[config.mk]
export PLATFORM = ihp-sg13g2
export DESIGN_NAME = hs_accum_rx
export DESIGN_NICKNAME = d
export VERILOG_FILES = /design/src/rtl/hs_accum_rx.sv
export SDC_FILE = /design/constraint.sdc
export NUM_CORES = 1
export LEC_CHECK = 0
export BUFFER_PORTS_ARGS = -buffer_cell sg13g2_buf_2
export CORE_MARGIN = 20
export CORE_UTILIZATION = 60
export DETAILED_ROUTE_END_ITERATION = 16
export PLACE_DENSITY = 0.84
export SETUP_SLACK_MARGIN = 0.3
export SLEW_MARGIN = 30
export SYNTH_ARGS = -nofsm -noshare
export SYNTH_HDL_FRONTEND = slang
export SYNTH_SLANG_ARGS = --single-unit
export TNS_END_PERCENT = 50
[constraint.sdc]
create_clock -name clock -period 3.2 [get_ports clock]
set_input_delay 0 -clock clock [delete_from_list [all_inputs] [get_ports clock]]
set_output_delay 0 -clock clock [all_outputs]
set_load 0.005 [all_outputs]
[src/rtl/hs_accum_rx.sv]
// Consumer side of the dav_/rfd four-phase handshake; accumulates N samples into sum/peak.
// Optional HS_ACCUM_DAV_SYNC_EN adds a two-flop synchronizer on dav_.
module hs_accum_rx #(
  parameter int unsigned W  = 3,
  parameter int unsigned N  = 4,
  parameter int unsigned SW = 8,
  localparam int unsigned CW = (N > 1) ? $clog2(N) : 1
) (
  input  logic          clock,
  input  logic          reset,
  input  logic [W-1:0]  c,
  input  logic          dav_,
  output logic          rfd,
  output logic [SW-1:0] sum,
  output logic [W-1:0]  peak,
  output logic          done,
  output logic [CW-1:0] cnt
);

  typedef enum logic [1:0] {StWaitDav, StWaitRel, StAcc} state_e;

  state_e        state_q, state_d;
  logic [W-1:0]  smp_q, smp_d;
  logic [SW-1:0] acc_q, acc_d;
  logic [W-1:0]  runmax_q, runmax_d;
  logic [CW-1:0] cnt_q, cnt_d;
  logic [SW-1:0] sum_q, sum_d;
  logic [W-1:0]  peak_q, peak_d;
  logic          done_q, done_d;
  logic          rfd_q, rfd_d;
  logic          dav_use;

`ifdef HS_ACCUM_DAV_SYNC_EN
  logic dav_s1_q, dav_s2_q;

  always_ff @(posedge clock) begin
    if (reset) begin
      dav_s1_q <= 1'b1;
      dav_s2_q <= 1'b1;
    end else begin
      dav_s1_q <= dav_;
      dav_s2_q <= dav_s1_q;
    end
  end

  assign dav_use = dav_s2_q;
`else
  assign dav_use = dav_;
`endif

  logic [SW-1:0] smp_ext;
  logic [SW-1:0] acc_next;
  logic [W-1:0]  max_next;

  assign smp_ext  = SW'(smp_q);
  assign acc_next = acc_q + smp_ext;
  assign max_next = (smp_q > runmax_q) ? smp_q : runmax_q;

  always_comb begin
    state_d  = state_q;
    smp_d    = smp_q;
    acc_d    = acc_q;
    runmax_d = runmax_q;
    cnt_d    = cnt_q;
    sum_d    = sum_q;
    peak_d   = peak_q;
    done_d   = 1'b0;
    rfd_d    = rfd_q;
    unique case (state_q)
      StWaitDav: begin
        if (!dav_use) begin
          smp_d   = c;
          rfd_d   = 1'b0;
          state_d = StWaitRel;
        end
      end
      StWaitRel: begin
        if (dav_use) state_d = StAcc;
      end
      StAcc: begin
        rfd_d   = 1'b1;
        state_d = StWaitDav;
        if (cnt_q == CW'(N - 1)) begin
          sum_d    = acc_next;
          peak_d   = max_next;
          done_d   = 1'b1;
          acc_d    = '0;
          runmax_d = '0;
          cnt_d    = '0;
        end else begin
          acc_d    = acc_next;
          runmax_d = max_next;
          cnt_d    = cnt_q + 1'b1;
        end
      end
      default: state_d = StWaitDav;
    endcase
  end

  always_ff @(posedge clock) begin
    if (reset) begin
      state_q  <= StWaitDav;
      smp_q    <= '0;
      acc_q    <= '0;
      runmax_q <= '0;
      cnt_q    <= '0;
      sum_q    <= '0;
      peak_q   <= '0;
      done_q   <= 1'b0;
      rfd_q    <= 1'b1;
    end else begin
      state_q  <= state_d;
      smp_q    <= smp_d;
      acc_q    <= acc_d;
      runmax_q <= runmax_d;
      cnt_q    <= cnt_d;
      sum_q    <= sum_d;
      peak_q   <= peak_d;
      done_q   <= done_d;
      rfd_q    <= rfd_d;
    end
  end

  assign rfd  = rfd_q;
  assign sum  = sum_q;
  assign peak = peak_q;
  assign done = done_q;
  assign cnt  = cnt_q;

endmodule

=== Yosys cells after proc, flatten, opt, wreduce, memory -nomap -nowiden ===
Cells that the tools add are included.

* Output and inout port bits: 15
* Bits in registers: 31
* Logic and storage cells: 36

* Mux-type cells: 10
* Reductions and logical operators: 7
* Equal/unequal tests: 5
* Bitwise gates (word level): 2
* Magnitude comparators: 1
* Add/sub/neg operators: 2

{| class="wikitable"
|+ Operators by type and width
! cell !! count
|-
| 8-bit by 3-bit adder with 8-bit output || 1
|-
| 8-bit two-way mux || 1
|-
| 2-bit AND reduction || 4
|-
| 2-bit two-way mux || 3
|-
| 3-bit two-way mux || 2
|-
| 2-bit equality test, second input constant || 2
|-
| 2-bit inequality test, second input constant || 2
|-
| 2-bit one-hot mux with 2 select lines || 1
|-
| 3-bit greater-than comparator || 1
|-
| 2-bit by 1-bit adder with 2-bit output, second input constant || 1
|-
| 2-bit by 1-bit equality test with 1-bit output, second input constant || 1
|-
| 2-bit logical NOT || 1
|-
| 1-bit two-way mux || 2
|-
| 1-bit NOT || 2
|-
| 1-bit one-hot mux with 2 select lines || 1
|-
| 2-bit nonzero test || 1
|-
| 2-bit OR reduction || 1
|}

=== Logic depth before layout (Yosys ltp) ===
Gate-level depths: netlist of the first run.

* Word-level depth: 3
* Gate-level depth with buffers: 6
* Gate-level depth less buffers: 5

=== Least setup slack after synthesis of the first run ===
No wires, ideal clock.

* Path type: register to register
* From: register smp_q[0]
* To: register acc_q[7]
* Path slack: 2.122 ns
* Cell stages (with the launch flop): 6
* Library setup time: 0.122 ns
* Data arrival time: 0.956 ns
* Cells stage by stage: dfrbpq_1 -> and2_1 -> a221oi_1 -> nor4_1 -> o21ai_1 -> mux2_1

* Longest elaborated chain between the ends: 2

{| class="wikitable"
|+ RTL lines
! item !! line !! text
|-
| start: declaration || 23 || <nowiki>logic [W-1:0] smp_q, smp_d;</nowiki>
|-
| start signal: assignment || 113 || <nowiki>smp_q <= smp_d;</nowiki>
|-
| 8-bit by 3-bit adder with 8-bit output || 56 || <nowiki>assign acc_next = acc_q + smp_ext;</nowiki>
|-
| 8-bit two-way mux || 83 || <nowiki>if (cnt_q == CW'(N - 1)) begin</nowiki>
|-
| end signal: assignment || 104 || <nowiki>acc_q <= '0;</nowiki>
|-
| end signal: assignment || 114 || <nowiki>acc_q <= acc_d;</nowiki>
|-
| end: declaration || 24 || <nowiki>logic [SW-1:0] acc_q, acc_d;</nowiki>
|}

Every way passes these cells.
A chain may end at the register's enable or synchronous reset.

=== Final worst setup path of the first run ===
* From: register state_q[1]
* To: register acc_q[3]

* Longest elaborated chain between the ends: 1

{| class="wikitable"
|+ RTL lines
! item !! line !! text
|-
| start: declaration || 22 || <nowiki>state_e state_q, state_d;</nowiki>
|-
| start signal: assignment || 102 || <nowiki>state_q <= StWaitDav;</nowiki>
|-
| start signal: assignment || 112 || <nowiki>state_q <= state_d;</nowiki>
|-
| 2-bit equality test || 69 || <nowiki>unique case (state_q)</nowiki>
|}

Every way passes these cells.

==> impl_metrics.json, run 1 <==
{
  "setup_slack_ns": 1.89,
  "rr_worst_depth": 6,
  "drv_cap": 0,
  "grt.total_usage_pct": 5.95,
  "vias": 1357,
  "grtUsagemetal4_pct": 0,
  "ant_nets": 0,
  "cp_slowest_cell": "nor2b_1",
  "insertion_delay_ns": 0.24,
  "cts_resized": 0,
  "crit_family": "simple AND/OR/NAND/NOR gates",
  "critPathLaunch": "state_q[1]",
  "hp-class": "flop to flop",
  "routedWlPerCell_um": 20.3,
  "grt_use_metal3_pct": 9.31,
  "final_hold_viol_count": 0,
  "port_buffers": 20,
  "end_kind": "flop",
  "clockBufferDepth": 2,
  "numCtsBuffers": 9,
  "drc": 0,
  "final_cell_mix": "dfrbpq_1 (31), tiehi (31), buf_2 (29)",
  "synth.avg_cell_area_sq_um": 16.3,
  "skew_ns": 0.00968,
  "fin_crit_sh_pct": 41.0,
  "critPathMaxStageDelay_ns": 0.27,
  "grt_overflow": 0,
  "combPwrFrac_pct": 4.8,
  "rsz0062_at_grt": "false",
  "pwr-share-seq_pct": 75.0,
  "path_class": "flop to flop",
  "die_w_um": 109,
  "gp_congestion": 0.512,
  "p_sw_uw": 109,
  "grt_busiest_layer": "Metal2",
  "synth-seq-cells": 31,
  "synth_ff_type": "dfrbpq_1",
  "report.final.setup_viol": 0,
  "cp_cell_sequence": "nor2b_1 -> nand3_1 -> buf_1 -> nor3_1 -> o21ai_1 -> o21ai_1",
  "cp-start-kind": "flop",
  "dp_cells": 225,
  "hpwlAfterDp_mm": 3.69,
  "path_clk_slew_ns": 0.06,
  "ys_warn_count": 1,
  "core_sq_um": 4410,
  "dpl_cell_area_sq_um": 3250,
  "cts_root_buf": "buf_2",
  "critPathRequiredTime_ns": 3.31,
  "synth_cell_types": 27,
  "row_count": 17,
  "synthCells": 176,
  "totalWireLength_mm": 4.89,
  "grt_pass1_wl_mm": 8.01,
  "start_util_pct": 65.1,
  "r2r_slack_ns": 1.89,
  "htreeDepth": 3,
  "power_switching_share_pct": 15.5,
  "taps": 0,
  "num-fill-cells": 186,
  "total_power_uw": 706,
  "design_area_sq_um": 3430,
  "final_nets": 248,
  "relSlewSlack_pct": 87.2,
  "tightest_slew_ns": 0.320,
  "fp.dieH_um": 109,
  "status": "completed",
  "worstSetupPathDepth": 6,
  "internal_power_uw": 597,
  "r2r_end": "acc_q[3]",
  "fin_cells": 241,
  "endpoint": "acc_q[3]",
  "drv_fanout": 0,
  "p_leak_nw": 79.6,
  "grt_util_metal2_pct": 15.2,
  "path_buf_inv": 1,
  "drt_first_pass_iters": 4,
  "ir_drop_mv": 2.71,
  "clock.fmax_mhz": 763,
  "die-area_sq_um": 11900,
  "p_per_area_nw_per_um2": 206,
  "areaGrowthSynthToFinish_pct": 19.5,
  "syn_area_sq_um": 2870,
  "p_clk_share_pct": 20.2,
  "min_period_ns": 1.31,
  "drt_iter0_markers": 103,
  "r2r-start": "state_q[1]",
  "cpMostUsedCell": "o21ai_1",
  "drt-vias-per-instance": 5.63,
  "totalNegativeSetupSlack_ns": 0,
  "dp_slack_ns": 1.95,
  "layout-drive-gt1-share_pct": 12.4,
  "grt_pass1_vias": 1327,
  "report.final.slew_viol_count": 0,
  "pin_count": 21,
  "grt_max_degree": 9,
  "yosysSeqAreaShare_pct": 52.9,
  "antenna_found_initial": 0,
  "cts_tree": "built",
  "n_antenna_cell": 0,
  "worstPathArrival_ns": 1.42,
  "cts_sinks": 31,
  "cp_max_fo": 8
}
through the flow:
step / util, % / hold WS (ns)
4_1_cts: 77.8 / 0.298
6_report: 77.8 / 0.297
5_1_grt: 77.8 / 0.292
2_1_floorplan: - / 0.0581
3_5_place_dp: 73.6 / 0.154
3_3_place_gp: 73.6 / 0.144
synth_stat cells (2+ instances only):
master | number | area, sq um
and3_1 | 2 | 25.4
o21ai_1 | 20 | 181
and2_1 | 5 | 45.4
buf_1 | 6 | 43.5
a21o_1 | 4 | 50.8
nor2_1 | 10 | 72.6
or2_1 | 2 | 18.1
nor2b_1 | 5 | 45.4
dfrbpq_1 | 31 | 1520
nor3_1 | 16 | 145
nand2b_1 | 7 | 63.5
a21oi_1 | 13 | 118
nand3_1 | 4 | 36.3
xnor2_1 | 8 | 116
mux2_1 | 3 | 54.4
inv_1 | 8 | 43.5
a22oi_1 | 3 | 32.5
nand2_1 | 20 | 145
timing repair:
action,4_1_cts,5_1_grt
hold buffers,6,0
hold endpoints to repair,6,0
setup buffers,0,0
sequential cells by signal, indices dropped and copies added (netlist names):
name,count
smp_q,3
peak,3
cnt,2
rfd,1
state_q,2
acc_q,8
runmax_q,3
done,1
sum,8
per-layer routing:
layer | wire length [um] | vias up
Metal4 | 98 | 0
Metal1 | - | 716
Metal3 | 2070 | 31
Metal2 | 2720 | 610
Metal5 | 0 | -
how the worst min path moves through the flow:
| stage | from | endpoint | cells after the start |
|---|---|---|---|
| 2_1_floorplan | dav_ | state_q[0] | 1 |
| 3_3_place_gp | dav_ | state_q[0] | 2 |
| 3_5_place_dp | dav_ | state_q[0] | 2 |
| 4_1_cts | runmax_q[0] | runmax_q[0] | 2 |
| 5_1_grt | reset | smp_q[2] | 3 |
| 6_report | sum[2] | sum[2] | 2 |
kinds of logic after synthesis:
kind of cell              synth area share (%)
DFF                                       52.9
AOI/OAI and AO/OA                         13.8
other                                    0.253
muxes                                     1.90
buffers and inverters                     4.17
xor gates and xnor gates                  4.55
and+or+nand+nor                           22.4
worst reg2reg max path, delay by kind of cell (launching register included):
family	cells	stage delay (ns)
buffers and inverters	1	0.19
AOI/OAI and AO/OA	2	0.13
DFF	1	0.23
and+or+nand+nor	3	0.63
area by class of cell:
type                    instances  area, sq um  area share [%]
clock buffers                   9         81.6            2.38
clock inverters                 1         5.44           0.159
inverters                       8         43.5            1.27
multi-input cells             128         1230            35.7
flip-flops and latches         31         1520            44.3
tie cells                      31          225            6.56
repair buffers                 33          330            9.62
power groups by stage:
stage          logic, mW  clock network (mW)  registers [mW]
5_1_grt           0.0378               0.159           0.529
6_report          0.0340               0.143           0.529
4_1_cts           0.0329               0.144           0.529
3_3_place_gp      0.0275                   0           0.537
3_5_place_dp      0.0283                   0           0.537
2_1_floorplan     0.0218                   0           0.536
No activity file was read; power rests on OpenSTA's default activity.
==> inputs of run 2 (changes only) <==
--- a/config.mk
+++ b/config.mk
@@ -7,9 +7,9 @@
 export LEC_CHECK = 0
 export BUFFER_PORTS_ARGS = -buffer_cell sg13g2_buf_2
 export CORE_MARGIN = 20
-export CORE_UTILIZATION = 60
+export CORE_UTILIZATION = 57
 export DETAILED_ROUTE_END_ITERATION = 16
-export PLACE_DENSITY = 0.84
+export PLACE_DENSITY = 0.81
 export SETUP_SLACK_MARGIN = 0.3
 export SLEW_MARGIN = 30
 export SYNTH_ARGS = -nofsm -noshare
==> constraint.sdc (replaced) <==
create_clock -name clock -period 1.35 [get_ports clock]
set_input_delay 0 -clock clock [delete_from_list [all_inputs] [get_ports clock]]
set_output_delay 0 -clock clock [all_outputs]
set_load 0.005 [all_outputs]
==> run 2 against run 1 <==
Net effect:
- via count rose by 6.1%
- design area increased by 7.2%
- die area increased by 3.3%
- sequential share of layout area is 2.7 points lower
- critical endpoint is now acc_q[7]
- first-iteration DRC count shrank 13%
- final cell count is 6.2% higher
==> impl_metrics.json, run 2 (synthesized netlist as in run 1, its figures left out) <==
{
  "grt_pass1_vias": 1402,
  "skew_ns": 0.00754,
  "start_util_pct": 59.8,
  "port_buffers": 20,
  "relSlewSlack_pct": 86.3,
  "cts_sinks": 31,
  "die_w_um": 111,
  "num-fill-cells": 202,
  "whs_ns": 0.292,
  "numCtsBuffers": 9,
  "ir_drop_mv": 3.32,
  "cp_cell_sequence": "and2_1 -> a221oi_1 -> buf_2 -> nor4_2 -> o21ai_1 -> mux2_1",
  "drv_cap": 0,
  "cts_root_buf": "buf_4",
  "cp-start-kind": "flop",
  "fp.dieH_um": 111,
  "drt_iter0_markers": 90,
  "grt_overflow": 0,
  "p_leak_nw": 93.3,
  "layout_commonest_cell": "tiehi",
  "path_class": "flop to flop",
  "worstPathArrival_ns": 1.15,
  "grt_pass1_wl_mm": 8.45,
  "pin_count": 21,
  "htreeDepth": 3,
  "die-area_sq_um": 12300,
  "ant_nets": 0,
  "cp_max_fo": 5,
  "cp_slowest_cell": "dfrbpq_2",
  "path_buf_inv": 1,
  "final_cell_mix": "tiehi (31), buf_2 (26), dfrbpq_1 (25)",
  "layout-drive-gt1-share_pct": 21.5,
  "critPathMaxStageDelay_ns": 0.20,
  "drc": 0,
  "cts_tree": "built",
  "final_hold_viol_count": 0,
  "totalNegativeSetupSlack_ns": 0,
  "n_antenna_cell": 0,
  "hpwlAfterDp_mm": 3.76,
  "vias": 1440,
  "routedWlPerCell_um": 21.0,
  "tightest_slew_ns": 0.343,
  "totalWireLength_mm": 5.39,
  "clockBufferDepth": 2,
  "status": "completed",
  "antenna_found_initial": 0,
  "taps": 0,
  "drt-vias-per-instance": 5.63,
  "drv_fanout": 0,
  "rsz0062_at_grt": "true",
  "final_nets": 263,
  "insertion_delay_ns": 0.22,
  "min_period_ns": 1.05,
  "critPathRequiredTime_ns": 1.45,
  "path_clk_slew_ns": 0.04,
  "fin_crit_sh_pct": 77.8,
  "row_count": 18,
  "report.final.setup_viol": 0,
  "report.final.slew_viol_count": 0,
  "p_per_area_nw_per_um2": 492,
  "crit_family": "simple AND/OR/NAND/NOR gates",
  "grt_max_degree": 9,
  "end_kind": "flop",
  "r2r-start": "acc_q[0]",
  "grt.total_usage_pct": 6.30,
  "drt_first_pass_iters": 4,
  "core_sq_um": 4800,
  "hp-class": "flop to flop",
  "critPathLaunch": "acc_q[0]",
  "clock.fmax_mhz": 952,
  "min-delay-start": "runmax_q[0]",
  "areaGrowthSynthToFinish_pct": 28.0,
  "gp_congestion": 0.490
}
run 2: changes by cell type in the layout (fill, tap and decap cells not counted), sizes merged:
cell | before | now
dlygate4sd3 | 6 | 5
buf | 36 | 52
run 2: final timing paths:
kind | slack (ns) | cells past startpoint | to
setup / recovery | 0.30 | 6 | acc_q[7]
hold / removal | 0.29 | 2 | runmax_q[0]
setup reg to reg | 0.30 | 6 | acc_q[7]
hold reg to reg | 0.29 | 2 | runmax_q[0]
run 2: through the flow:
stage               total power, mW  instances  util [%]  setup WS [ns]  instance area, sq um
floorplan                      1.32        206         -          0.272                  3090
global placement               1.34        227      67.9          0.215                  3260
detailed placement             1.34        227      67.9          0.127                  3260
CTS                            1.81        247      74.5          0.285                  3570
global route                   1.87        256      76.6          0.222                  3680
finish                         1.81        256      76.6          0.299                  3680
run 2: final cells by class:
class,instances,area (sq um),area share [%]
Inverter,8,45.4,1.23
Clock buffer,9,131,3.55
Multi-Input combinational cell,128,1280,34.7
Clock inverter,1,5.44,0.148
Timing Repair Buffer,48,464,12.6
Tie cell,31,225,6.12
Sequential cell,31,1530,41.6
run 2: power breakdown:
part,total [mW],switching (mW),internal [mW]
Combinational,0.0892,0.0506,0.0386
Clock,0.457,0.211,0.245
Sequential,1.26,0.00728,1.25
run 2: worst min-delay path, cell delays in order, from the launching register on:
cell	delay (ns)
dfrbpq_1	0.18
nand2_1	0.04
o21ai_1	0.04
run 2: what timing repair did:
item                       CTS  global route
hold endpoints to repair    10             0
setup buffers                5             9
resized for setup           13            12
hold buffers                 5             0
pin swaps                    7            12
setup endpoints to repair   14            18
run 2: layer usage:
layer   wire length, um  global-route usage (%)  share of wire (%)  vias to the layer above
Metal1                -                       -                  -                      750
Metal5                0                       0                  0                        -
Metal4              305                       0                5.7                        0
Metal2             2830                    16.5                 53                      639
Metal3             2250                    9.61                 42                       51
==> inputs of run 3 (changes only) <==
--- a/config.mk
+++ b/config.mk
@@ -5,11 +5,12 @@
 export SDC_FILE = /design/constraint.sdc
 export NUM_CORES = 1
 export LEC_CHECK = 0
+export ABC_AREA = 1
 export BUFFER_PORTS_ARGS = -buffer_cell sg13g2_buf_2
 export CORE_MARGIN = 20
-export CORE_UTILIZATION = 57
+export CORE_UTILIZATION = 56
 export DETAILED_ROUTE_END_ITERATION = 16
-export PLACE_DENSITY = 0.81
+export PLACE_DENSITY = 0.8
 export SETUP_SLACK_MARGIN = 0.3
 export SLEW_MARGIN = 30
 export SYNTH_ARGS = -nofsm -noshare
==> constraint.sdc (replaced) <==
create_clock -name clock -period 1 [get_ports clock]
set_input_delay 0 -clock clock [delete_from_list [all_inputs] [get_ports clock]]
set_output_delay 0 -clock clock [all_outputs]
set_load 0.005 [all_outputs]
==> run 3 against run 2 <==
Net effect:
- the run now ends with negative hold slack, negative setup slack unresolved
- routed wire length is 2.3% lower
- critical path depth up 5
- design area is 1.2% lower
- clock power grew 20%
- first-iteration DRC count is 8.9% higher
- synthesized area shrank 8.7%
- worst hold slack worse by 0.29 ns
- critical path type unchanged
- largest power group unchanged
- highest routed layer unchanged
==> impl_metrics.json, run 3 <==
{
  "hp-class": "primary input to flop",
  "r2r_slack_ns": -0.12,
  "layout-drive-gt1-share_pct": 27.4,
  "drt_iter0_markers": 98,
  "num-fill-cells": 177,
  "status": "finished, violations left",
  "synth-seq-cells": 31,
  "n_antenna_cell": 0,
  "drt_first_pass_iters": 4,
  "drv_fanout": 0,
  "gp_congestion": 0.520,
  "dpl_cell_area_sq_um": 3200,
  "clock.fmax_mhz": 890,
  "final_hold_viol_count": 1,
  "core_sq_um": 4380,
  "critPathRequiredTime_ns": 1.13,
  "worstPathArrival_ns": 1.25,
  "r2r-start": "smp_q[1]",
  "syn_area_sq_um": 2620,
  "crit_family": "simple AND/OR/NAND/NOR gates",
  "critPathLaunch": "smp_q[1]",
  "grt.total_usage_pct": 5.84,
  "routedWlPerCell_um": 19.8,
  "path_clk_slew_ns": 0.06,
  "skew_ns": 0.0129,
  "cts_sinks": 31,
  "grt_overflow": 0,
  "min_to": "rfd",
  "rsz0062_at_grt": "true",
  "path_buf_inv": 1,
  "p_per_area_nw_per_um2": 660,
  "yosysTopAreaCell": "dfrbpq_1",
  "totalNegativeSetupSlack_ns": -1.06,
  "internal_power_mw": 2.00,
  "setup_slack_ns": -0.124,
  "pin_count": 21,
  "dr_wl_metal4_um": 388,
  "fin_crit_sh_pct": 112,
  "synth.area.top_cells": "dfrbpq_1 (58%), nand2_1 (10%), o21ai_1 (9.7%)",
  "row_count": 17,
  "yosysSeqAreaShare_pct": 57.9,
  "ys_warn_count": 1,
  "tightest_slew_ns": 0.156,
  "cp_max_fo": 3,
  "worstHoldPathCells": 3,
  "cp_cell_sequence": "nor2_2 -> o21ai_1 -> nand2_2 -> nand2_2 -> nand3_1 -> buf_1 -> nor2b_2 -> nand3_1 -> nand2_1 -> nand2_1 -> nand2_1",
  "power_switching_share_pct": 16.6,
  "insertion_delay_ns": 0.24,
  "clockBufferDepth": 2,
  "whs_ns": -0.00251,
  "vias": 1381,
  "start_util_pct": 59.9,
  "combPwrFrac_pct": 6.2,
  "r2r_end": "sum[7]",
  "fp.dieH_um": 108,
  "yosysMostFrequentCell": "nand2_1",
  "cp_slowest_cell": "dfrbpq_2",
  "cp-start-kind": "flop",
  "metal3WireLength_mm": 2.00,
  "totalWireLength_mm": 5.26,
  "synthCells": 167,
  "wl_metal2_mm": 2.87,
  "areaGrowthSynthToFinish_pct": 38.5,
  "report.final.setup_viol": 12,
  "grt_pass1_wl_mm": 7.37,
  "htreeDepth": 3,
  "synth_top_area_share_pct": 57.9,
  "rr_worst_depth": 11,
  "die_w_um": 108,
  "port_buffers": 20,
  "final_cell_mix": "tiehi (31), buf_2 (30), buf_1 (29)",
  "cts_tree": "built",
  "fin_cells": 266,
  "violations": "negative hold slack, negative setup slack",
  "path_class": "flop to flop",
  "final_nets": 267,
  "ant_nets": 0,
  "design_area_sq_um": 3630,
  "drc": 0,
  "drt-vias-per-instance": 5.19,
  "layout_commonest_cell": "tiehi",
  "p_sw_uw": 399,
  "dp_cells": 232,
  "end_kind": "flop",
  "antenna_found_initial": 0,
  "synth.avg_cell_area_sq_um": 15.7,
  "p_leak_nw": 70.8,
  "synth_cell_types": 17,
  "critPathMaxStageDelay_ns": 0.22,
  "min_period_ns": 1.12,
  "grt_pass1_vias": 1261,
  "cpMostUsedCell": "nand2_1",
  "hpwlAfterDp_mm": 3.58,
  "p_clk_share_pct": 22.9,
  "cts_root_buf": "buf_2",
  "numCtsBuffers": 9,
  "drv_cap": 0,
  "relSlewSlack_pct": 93.8,
  "ir_drop_mv": 4.89,
  "synth_ff_type": "dfrbpq_1",
  "min-delay-start": "dav_",
  "die-area_sq_um": 11800,
  "report.final.slew_viol_count": 0,
  "taps": 0,
  "total_power_mw": 2.40,
  "grt_max_degree": 9,
  "pwr-share-seq_pct": 70.9,
  "synthTopCellsByCount": "nand2_1 (36), dfrbpq_1 (31), inv_1 (31)"
}
## run 3: changes by cell type after synthesis, moves of 4 or more
cell and change:
a21oi_1 -5, nor3_1 -14, and2_1 -5, inv_1 +23, a21o_1 -4, nand2_1 +16, o21ai_1 +8, buf_1 -6
nand2b_1 -7
## run 3: worst max path at each step
stage	cells past startpoint	end
global route	11	sum[7]
finish	11	sum[7]
floorplan	10	acc_q[7]
global placement	10	acc_q[7]
detailed placement	10	sum[7]
CTS	9	sum[5]
## run 3: logic make-up (layout without fill, tap and decap cells)
kind of cell / after synthesis / after routing / synth area share [%]
other: 1 / 31 / 0.277
and+or+nand+nor: 57 / 57 / 17.3
DFF: 31 / 31 / 57.9
xor gates and xnor gates: 9 / 9 / 4.98
buffers and inverters: 33 / 102 / 7.12
AOI/OAI and AO/OA: 36 / 36 / 12.4
## run 3: tightest hold or removal path, cell delays in order
cell	delay [ns]
buf_2	0.06
nor2_2	0.04
o21ai_1	0.08
## run 3: metal layers
| metal | track usage, % | share of wire, % | vias up |
|---|---|---|---|
| Metal5 | 0 | 0 | - |
| Metal4 | 0.364 | 7.4 | 0 |
| Metal3 | 8.52 | 38 | 63 |
| Metal2 | 15.5 | 55 | 615 |
| Metal1 | - | - | 703 |
## run 3: cell type report
type	instances	area, sq um	share of cell area (%)
Sequential cell	31	1530	42.2
Multi-Input combinational cell	102	989	27.2
Timing Repair Buffer	55	572	15.7
Tie cell	31	225	6.19
Inverter	31	185	5.09
Clock buffer	15	125	3.45
Clock inverter	1	5.44	0.150
## run 3: per-stage QoR
step           utilization, %  setup slack [ns]
2_1_floorplan               -          -0.00663
3_3_place_gp             73.1          -0.00837
3_5_place_dp             73.1           -0.0920
4_1_cts                  79.7           -0.0929
5_1_grt                  82.9            -0.223
6_report                 82.9            -0.124
## run 3: repair_timing
item | 4_1_cts | 5_1_grt
resized for setup | 13 | 15
setup endpoints to repair | 28 | 29
hold endpoints to repair | 4 | 3
pin swaps | 9 | 18
setup buffers | 5 | 8
hold buffers | 4 | 1
## run 3: power by group through the flow
stage / Combinational [mW] / Sequential, mW / Clock, mW
2_1_floorplan: 0.0634 / 1.72 / 0
3_3_place_gp: 0.0975 / 1.72 / 0
3_5_place_dp: 0.101 / 1.72 / 0
4_1_cts: 0.120 / 1.70 / 0.552
5_1_grt: 0.160 / 1.70 / 0.601
6_report: 0.148 / 1.70 / 0.549
